File: config.mk
export PLATFORM = asap7
export DESIGN_NAME = crc_check_flat
export DESIGN_NICKNAME = d
export VERILOG_FILES = /design/src/rtl/crc_check_if.sv /design/src/rtl/crc_check.sv /design/src/flat_wrapper.sv
export SDC_FILE = /design/constraint.sdc
export NUM_CORES = 1
export LEC_CHECK = 0
export ABC_AREA = 1
export BUFFER_PORTS_ARGS = -buffer_cell BUFx2_ASAP7_75t_R
export CAP_MARGIN = 10
export CORE_MARGIN = 2.5
export CORE_UTILIZATION = 45
export CORNER = TC
export CTS_CLUSTER_DIAMETER = 8
export CTS_CLUSTER_SIZE = 20
export DETAILED_ROUTE_END_ITERATION = 12
export PLACE_DENSITY_LB_ADDON = 0.3
export SETUP_SLACK_MARGIN = 2.0
export SYNTH_ARGS = -nofsm -noshare
export SYNTH_HDL_FRONTEND = slang
export SYNTH_SLANG_ARGS = --single-unit
File: constraint.sdc
# times in ps, capacitances in fF
create_clock -name i_clk -period 2220 [get_ports i_clk]
set_input_delay 444 -clock i_clk [delete_from_list [all_inputs] [get_ports i_clk]]
set_output_delay 444 -clock i_clk [all_outputs]
set_load 2 [all_outputs]
File: src/rtl/crc_check_if.sv
// Codeword handshake bundle for crc_check: received codeword in, checked payload out.
// The checker uses the slave modport; the upstream/downstream side uses master.
interface crc_check_if;
  logic [35:0] d_in;
  logic        in_valid;
  logic        in_ready;
  logic [31:0] d_out;
  logic [3:0]  syndrome;
  logic        err;
  logic        out_valid;
  logic        out_ready;

  modport master (
    output d_in, in_valid, out_ready,
    input  in_ready, d_out, syndrome, err, out_valid
  );

  modport slave (
    input  d_in, in_valid, out_ready,
    output in_ready, d_out, syndrome, err, out_valid
  );
endinterface

File: src/rtl/crc_check.sv
// crc_check: receive-side CRC-4 (x^4+x+1) checker with a one-entry output register
// and link statistics (wrapping word count, saturating error count, sticky error flag).
module crc_check #(
  parameter int CNT_W    = 16,
  parameter int DROP_ERR = 0
) (
  input  logic             i_clk,
  input  logic             i_rst_n,
  crc_check_if.slave       bus,
  input  logic             i_clr_cnt,
  output logic [CNT_W-1:0] o_err_cnt,
  output logic [CNT_W-1:0] o_word_cnt,
  output logic             o_err_sticky
);

  localparam logic [CNT_W-1:0] CNT_ONE = CNT_W'(1);
  localparam logic             DROP    = (DROP_ERR != 0);

  // Long division of the whole codeword, MSB first; feedback taps are the low bits of 10011.
  function automatic logic [3:0] crc4_rem(input logic [35:0] cw);
    logic [3:0] rem;
    rem = 4'b0000;
    for (int i = 35; i >= 0; i--) begin
      rem = {rem[2:0], cw[i]} ^ (rem[3] ? 4'b0011 : 4'b0000);
    end
    return rem;
  endfunction

  logic [3:0]       w_syndrome;
  logic             w_syn_nz;
  logic             w_in_ready;
  logic             w_accept;
  logic             w_load;
  logic             w_drain;

  logic             r_out_valid;
  logic [31:0]      r_d_out;
  logic [3:0]       r_syndrome;
  logic             r_err;
  logic [CNT_W-1:0] r_err_cnt;
  logic [CNT_W-1:0] r_word_cnt;
  logic             r_err_sticky;

  assign w_syndrome = crc4_rem(bus.d_in);
  assign w_syn_nz   = (w_syndrome != 4'b0000);
  assign w_in_ready = ~r_out_valid | bus.out_ready;
  assign w_accept   = bus.in_valid & w_in_ready;
  // A dropped word is still accepted and counted, it just never reaches the register.
  assign w_load     = w_accept & ~(DROP & w_syn_nz);
  assign w_drain    = r_out_valid & bus.out_ready;

  // Output register: load on accept, otherwise release once downstream takes the word.
  always_ff @(posedge i_clk or negedge i_rst_n) begin
    if (!i_rst_n) begin
      r_out_valid <= 1'b0;
      r_d_out     <= 32'h0000_0000;
      r_syndrome  <= 4'b0000;
      r_err       <= 1'b0;
    end else if (w_load) begin
      r_out_valid <= 1'b1;
      r_d_out     <= bus.d_in[35:4];
      r_syndrome  <= w_syndrome;
      r_err       <= w_syn_nz;
    end else if (w_drain) begin
      r_out_valid <= 1'b0;
    end else begin
      r_out_valid <= r_out_valid;
    end
  end

  // Statistics: clear wins over any accept in the same cycle.
  always_ff @(posedge i_clk or negedge i_rst_n) begin
    if (!i_rst_n) begin
      r_err_cnt    <= '0;
      r_word_cnt   <= '0;
      r_err_sticky <= 1'b0;
    end else if (i_clr_cnt) begin
      r_err_cnt    <= '0;
      r_word_cnt   <= '0;
      r_err_sticky <= 1'b0;
    end else if (w_accept) begin
      r_word_cnt   <= r_word_cnt + CNT_ONE;
      r_err_cnt    <= (w_syn_nz && !(&r_err_cnt)) ? (r_err_cnt + CNT_ONE) : r_err_cnt;
      r_err_sticky <= r_err_sticky | w_syn_nz;
    end else begin
      r_err_cnt    <= r_err_cnt;
      r_word_cnt   <= r_word_cnt;
      r_err_sticky <= r_err_sticky;
    end
  end

  assign bus.in_ready  = w_in_ready;
  assign bus.out_valid = r_out_valid;
  assign bus.d_out     = r_d_out;
  assign bus.syndrome  = r_syndrome;
  assign bus.err       = r_err;
  assign o_err_cnt     = r_err_cnt;
  assign o_word_cnt    = r_word_cnt;
  assign o_err_sticky  = r_err_sticky;

endmodule
File: src/flat_wrapper.sv
// flat-port wrapper written by rule: the top's interface ports become plain ports
module crc_check_flat 
#(
  parameter int CNT_W    = 16,
  parameter int DROP_ERR = 0
)
  (i_clk, i_rst_n, i_clr_cnt, o_err_cnt, o_word_cnt, o_err_sticky, bus_d_in, bus_in_valid, bus_out_ready, bus_in_ready, bus_d_out, bus_syndrome, bus_err, bus_out_valid);
  crc_check_if bus_i ();
  input  logic i_clk;
  input  logic i_rst_n;
  input  logic i_clr_cnt;
  output logic [CNT_W-1:0] o_err_cnt;
  output logic [CNT_W-1:0] o_word_cnt;
  output logic o_err_sticky;
  input wire logic [$bits(bus_i.d_in)-1:0] bus_d_in;
  input wire logic [$bits(bus_i.in_valid)-1:0] bus_in_valid;
  input wire logic [$bits(bus_i.out_ready)-1:0] bus_out_ready;
  output wire logic [$bits(bus_i.in_ready)-1:0] bus_in_ready;
  output wire logic [$bits(bus_i.d_out)-1:0] bus_d_out;
  output wire logic [$bits(bus_i.syndrome)-1:0] bus_syndrome;
  output wire logic [$bits(bus_i.err)-1:0] bus_err;
  output wire logic [$bits(bus_i.out_valid)-1:0] bus_out_valid;
  assign bus_i.d_in = bus_d_in;
  assign bus_i.in_valid = bus_in_valid;
  assign bus_i.out_ready = bus_out_ready;
  assign bus_in_ready = bus_i.in_ready;
  assign bus_d_out = bus_i.d_out;
  assign bus_syndrome = bus_i.syndrome;
  assign bus_err = bus_i.err;
  assign bus_out_valid = bus_i.out_valid;
  crc_check #(.CNT_W(CNT_W), .DROP_ERR(DROP_ERR)) u_core (.i_clk(i_clk), .i_rst_n(i_rst_n), .bus(bus_i), .i_clr_cnt(i_clr_cnt), .o_err_cnt(o_err_cnt), .o_word_cnt(o_word_cnt), .o_err_sticky(o_err_sticky));
endmodule
==> flow_summary.toml, run 1 <==
[detailed_routing]
wl_m2_um = 650
viasPerCell = 6.16
post-route-drc-count = 0
routed_wl_mm = 1.69
ant_nets = 0
firstDrtPassIters = 2
wl_m3_um = 803
vias = 5906
drt_iter0_markers = 122
m4_length_um = 144
wl_per_cell_um = 1.76

[logic_synthesis]
post-synth-top-count-cell = "INVx1"
synth_flop_cell = "DFFASRHQNx1"
postSynthAreaPerCell_um2 = 0.126
synthesis.area_um2 = 84.9
synthArstFlopShare = 1.00
yosysWarnings = 1
yosysSeqAreaShare = 0.317
synth_top_area_frac = 0.317
synth_common_cells = "INVx1 (117), AOI21x1 (86), NOR2x1 (78)"
ys_seq_elements = 71
synth.largest_area_cell = "DFFASRHQNx1"
synth_area_leaders = "DFFASRHQNx1 (32%), AOI21x1 (12%), OAI21x1 (8.8%)"
yosysUniqueCellTypes = 27
syn_inst = 675

[cts]
postCtsHoldBufs = 0
cts_tree = "built"
cts_max_path_buffers = 2
cts_made_buffers = 9
h-tree-depth = 3
clock_sinks = 71
clk_root_buffer_cell = "BUFx4"
cts_setup_buffers = 0
clk_pin_slew_ps = 23
cts_resized = 0
clk_latency_ps = 64

[timing]
max_freq_mhz = 894
slew_headroom = 0.274
rsz0062_at_grt = "no"
final_max_slew_viol_count = 0
fin_crit_sh = 0.504
setup_viol = 0
finalCriticalPeriod_ps = 1119
whs_ps = 58.0
skew_ps = 4.43
tightest_slew_ps = 232
hold_viol = 0
final.setup.tns_ps = 0

[worst_setup_path]
start_kind = "primary input"
r2r_cells = 16
r2r_end = "u_core.o_err_cnt[0]"
r2r-start = "u_core.o_err_cnt[0]"
worst-setup-path-type = "primary input to register"
crit_fanout = 14
cp-end-kind = "register"
arrival_ps = 1162
reg2reg_slack_ps = 1712
cp.required_ps = 2264

[place]
port_buffers = 112
dp_hpwl_mm = 1.40
gp_congestion = 0.527
dp.cells = 943

[finish]
stdcell_count = 959
nets = 895
diodes = 0
layout-drive-gt1-share = 0.240
area_growth_pct = 17.4

[flow_run]
cap_violations = 0

[grt]
grt_pass1_vias = 5520
grt_start_max_net_pins = 80
grt_use_total = 0.0595
grt_first_pass_wirelength_mm = 2.71
grt.overflow.total = 0

[run_status]
outcome = "finished, final reports clean"

[min_path]
hp-start = "u_core.o_err_cnt[15]"
hp-class = "register to register"
hold-path-endpoint = "u_core.o_err_cnt[15]"
holdPathStages = 1

[floorplan]
die_w_um = 18.7
die-area_um2 = 351
fp-row-count = 50
fp.dieH_um = 18.7
num_io_pins = 113
coreArea_um2 = 184
initial_utilization = 0.460

[pwr]
power.density_mw_per_mm2 = 3210
ir_worst_vdd_uv = 2410
p_total_mw = 0.320
leakagePower_nw = 66.9
state kept, by name, summed over array words and instances, names as in the netlist:
register,flops
u_core.bus.d_out,32
u_core.o_err_cnt,16
u_core.o_word_cnt,16
u_core.bus.syndrome,4
u_core.bus.err,1
u_core.bus.out_valid,1
u_core.o_err_sticky,1
worst max-delay path, cell delays in order:
cell     delay [ps]
BUFx2            23
XOR2x2           41
XOR2x2           36
NOR2x1           20
NOR2x1           20
NAND3x1          40
NAND3x1          33
NAND3x2          35
NAND2x2          26
NOR2x1           21
OAI21x1          21
NAND2x1          27
OAI21x1          42
AOI21x1          31
INVx2            14
AOI21x1          27
INVx2            16
AOI21x1          19
OAI21x1          17
AOI21x1          20
NOR2x1           23
NAND2x2          16
AOI21x1          19
AOI21x1          76
NOR2x2           26
AOI21x1          16
cell type report:
type / instances / area [um2]
clock buffers: 12 / 1.44
clock inverters: 4 / 0.335
fillers: 1042 / 84.8
inverters: 121 / 5.35
multi-input cells: 466 / 51.2
flip-flops and latches: 71 / 26.9
well taps: 100 / 2.92
tie cells: 71 / 3.11
repair buffers: 114 / 8.40
routing by layer:
metal / GRT usage / vias up / share of wire
M1: - / 2412 / -
M2: 0.128 / 3186 / 0.38
M3: 0.116 / 228 / 0.48
M4: 0.0233 / 80 / 0.085
M5: 0.0231 / 0 / 0.054
M6: 0 / 0 / 0
M7: 0 / - / 0
logic make-up after synthesis:
logic type / Yosys count / synth area share
compound gates: 197 / 0.255
xor+xnor: 51 / 0.0972
buf+inv: 137 / 0.0792
flops: 71 / 0.317
other cells: 1 / 0.000515
simple gates: 218 / 0.251
cells in the final DEF, fill, tap and decap left out:
cell	Yosys	final
NAND2x1	74	74
NAND2x2	9	9
BUFx8	0	3
OAI21x1	64	64
BUFx2	12	112
NOR2x2	3	3
NOR3x1	4	4
NAND3x2	1	1
INVx1	117	117
BUFx6f	1	1
NAND3x1	14	14
AND2x2	10	10
XNOR2x1	1	1
OA21x2	3	3
BUFx3	0	1
TIEHIx1	1	71
XOR2x2	37	37
INVx2	4	4
BUFx4	0	9
AO21x1	44	44
AND3x1	19	19
AOI21x1	86	86
INVx6	0	1
XOR2x1	4	4
OR3x1	5	5
INVx3	0	3
XNOR2x2	9	9
NOR2x1	78	78
DFFASRHQNx1	71	71
AND5x1	1	1
worst max path at each step:
stage | start | end | slack [ps] | cells after the start
after floorplan | bus_d_in[31] | u_core.o_err_cnt[10] | 1123 | 26
after detailed placement | bus_d_in[35] | u_core.o_err_cnt[1] | 1030 | 26
after global routing | bus_d_in[35] | u_core.o_err_cnt[3] | 1070 | 26
after CTS | bus_d_in[35] | u_core.o_err_cnt[13] | 1104 | 26
final | bus_d_in[35] | u_core.o_err_cnt[1] | 1101 | 26
after global placement | bus_d_in[35] | u_core.o_err_cnt[1] | 1040 | 26
power breakdown:
group	total (mW)	switching [mW]	internal, mW
registers	0.0366	0.00308	0.0335
logic	0.256	0.157	0.0990
clock network	0.0270	0.0143	0.0126
stage by stage:
| step | util | setup WS (ps) | instance area, um2 |
|---|---|---|---|
| 5_1_grt | 0.540 | 1070 | 99.7 |
| 3_5_place_dp | 0.531 | 1030 | 97.9 |
| 3_3_place_gp | 0.531 | 1040 | 97.9 |
| 6_report | 0.540 | 1101 | 99.7 |
| 2_1_floorplan | - | 1123 | 88.0 |
| 4_1_cts | 0.540 | 1104 | 99.7 |
Power figures use the tool's default switching activity.
==> inputs of run 2 (changes only) <==
--- a/config.mk
+++ b/config.mk
@@ -5,7 +5,7 @@
 export SDC_FILE = /design/constraint.sdc
 export NUM_CORES = 1
 export LEC_CHECK = 0
-export ABC_AREA = 1
+export ABC_AREA = 0
 export BUFFER_PORTS_ARGS = -buffer_cell BUFx2_ASAP7_75t_R
 export CAP_MARGIN = 10
 export CORE_MARGIN = 2.5
==> constraint.sdc (replaced) <==
# times in ps, capacitances in fF
create_clock -name i_clk -period 1009 [get_ports i_clk]
set_input_delay 201.8 -clock i_clk [delete_from_list [all_inputs] [get_ports i_clk]]
set_output_delay 201.8 -clock i_clk [all_outputs]
set_load 2 [all_outputs]
==> run 2 against run 1 <==
Effect of this change: synthesized cell count down 37%; global-route usage down 0.080 points; critical path type unchanged; critical endpoint is now u_core.o_word_cnt[15]; sequential share of layout area up 9.0 points.
==> flow_summary.toml, run 2 <==
[run_status]
outcome = "finished, final reports clean"

[pwr]
ir_worst_vdd_uv = 2230
leakagePower_nw = 52.9
power.density_mw_per_mm2 = 4580

[detailed_routing]
wl_m2_um = 426
ant_nets = 0
vias = 4084
m4_length_um = 209
wl_per_cell_um = 1.93
firstDrtPassIters = 3
wl_m3_um = 613
viasPerCell = 5.93
post-route-drc-count = 0
routed_wl_mm = 1.33
drt_iter0_markers = 85

[logic_synthesis]
synth.largest_area_cell = "DFFASRHQNx1"
synth_top_area_frac = 0.443
postSynthAreaPerCell_um2 = 0.144
synthesis.area_um2 = 60.8
ys_seq_elements = 71
synth_area_leaders = "DFFASRHQNx1 (44%), XNOR2x2 (11%), AO21x1 (7.1%)"
yosysUniqueCellTypes = 28
yosysSeqAreaShare = 0.443
synthArstFlopShare = 1.00
syn_inst = 423
synth_flop_cell = "DFFASRHQNx1"
post-synth-top-count-cell = "INVx1"
yosysWarnings = 1
synth_common_cells = "INVx1 (76), DFFASRHQNx1 (71), AO21x1 (49)"

[grt]
grt_use_total = 0.0587
grt.overflow.total = 0
use_m4 = 0.0474
use_m2 = 0.104
busiest_layer = "M3"
grt_first_pass_wirelength_mm = 2.05
grt_pass1_vias = 4012
grt_start_max_net_pins = 72
grtUsagem3 = 0.110

[cts]
clock_sinks = 71
clk_root_buffer_cell = "BUFx4"
cts_resized = 0
postCtsHoldBufs = 0
cts_tree = "built"
cts_made_buffers = 9
cts_setup_buffers = 0
h-tree-depth = 3
clk_pin_slew_ps = 22
clk_latency_ps = 62
cts_max_path_buffers = 2

[worst_setup_path]
cp.required_ps = 1053
cpMaxStageDelayCell = "OR3x1"
crit_fanout = 40
path_common_cell = "OR3x1"
r2r_cells = 12
worst-setup-path-type = "primary input to register"
arrival_ps = 660
max_stage_delay_ps = 54
cp-end-kind = "register"
path_cells = "BUFx2 > OR2x2 > NAND2x2 > OR3x1 > OR3x1 > OR3x1 > OR2x2 > OR3x1 > OR4x1 > OR3x1 > OR2x2 > XNOR2x1 > NOR2x1"
start_kind = "primary input"

[finish]
nets = 641
fill_cells = 711
largest_reg_flops = 32
fin_area_um2 = 74.8
area_growth_pct = 23.1
layout-drive-gt1-share = 0.397
diodes = 0
final_cell_mix = "BUFx2 (114), INVx1 (76), DFFASRHQNx1 (71), TIEHIx1 (71), AO21x1 (49)"
final_common_cell = "BUFx2"

[timing]
final_max_slew_viol_count = 0
final.setup.tns_ps = 0
rsz0062_at_grt = "no"
slew_headroom = 0.215
finalCriticalPeriod_ps = 616
tightest_slew_ps = 251
skew_ps = 3.64
max_freq_mhz = 1620
setup_viol = 0
fin_crit_sh = 0.611
hold_viol = 0

[floorplan]
fp.dieH_um = 16.6
fp-row-count = 42
die_w_um = 16.6
num_io_pins = 113
die-area_um2 = 276
initial_utilization = 0.464
coreArea_um2 = 131

[place]
placed_area_um2 = 72.9
dp_hpwl_mm = 1.05
port_buffers = 112
gp_congestion = 0.516

[flow_run]
cap_violations = 0

[min_path]
hp-class = "register to register"
holdPathStages = 1
run 2: critical path: cells and delay by family:
kind / cells / cell delay, ps
XOR/XNOR: 1 / 22
buffers and inverters: 1 / 13
AND/OR/NAND/NOR: 11 / 418
run 2: cell type report:
cell class / count / area [um2] / area share
multi-input combinational: 258 / 28.8 / 0.385
clock inverter: 1 / 0.0729 / 0.000975
timing repair buffer: 113 / 8.25 / 0.110
clock buffer: 15 / 1.85 / 0.0248
sequential: 71 / 26.9 / 0.360
inverter: 76 / 3.32 / 0.0444
tap: 84 / 2.45 / 0.0327
tie: 71 / 3.11 / 0.0415
run 2: kinds of logic after synthesis:
| family | count (synthesis) | synth area share |
|---|---|---|
| buf+inv | 93 | 0.0818 |
| simple gates | 128 | 0.194 |
| xor+xnor | 69 | 0.186 |
| flops | 71 | 0.443 |
| other cells | 1 | 0.000720 |
| compound gates | 61 | 0.0946 |
run 2: final timing paths:
| path | start | end | slack [ps] |
|---|---|---|---|
| max in group asynchronous | i_rst_n | u_core.bus.d_out[31] | 763 |
| min in group asynchronous | i_rst_n | u_core.o_err_cnt[5] | 175 |
| max | bus_out_ready | u_core.o_word_cnt[15] | 393 |
| min reg2reg | u_core.o_err_sticky | u_core.o_err_sticky | 58 |
| max reg2reg | u_core.bus.out_valid | u_core.o_word_cnt[15] | 479 |
| min | u_core.o_err_sticky | u_core.o_err_sticky | 58 |
run 2: layer usage:
layer	share of wire	up-vias
M7	0	-
M6	0	0
M5	0.061	0
M4	0.16	73
M3	0.46	246
M2	0.32	2191
M1	-	1574
run 2: through the flow:
stage,instances,setup slack (ps),utilization,hold WS [ps],power (mW)
final,689,393,0.571,58.3,0.343
after global routing,689,382,0.571,60.1,0.357
after CTS,689,394,0.571,58.1,0.346
after detailed placement,673,327,0.556,58.7,0.284
after global placement,673,334,0.556,58.2,0.282
after floorplan,493,399,-,55.0,0.274
run 2: power breakdown:
group	switching [mW]	internal (mW)
Combinational	0.102	0.103
Sequential	0.00383	0.0719
Clock	0.0287	0.0340
Total	0.134	0.209
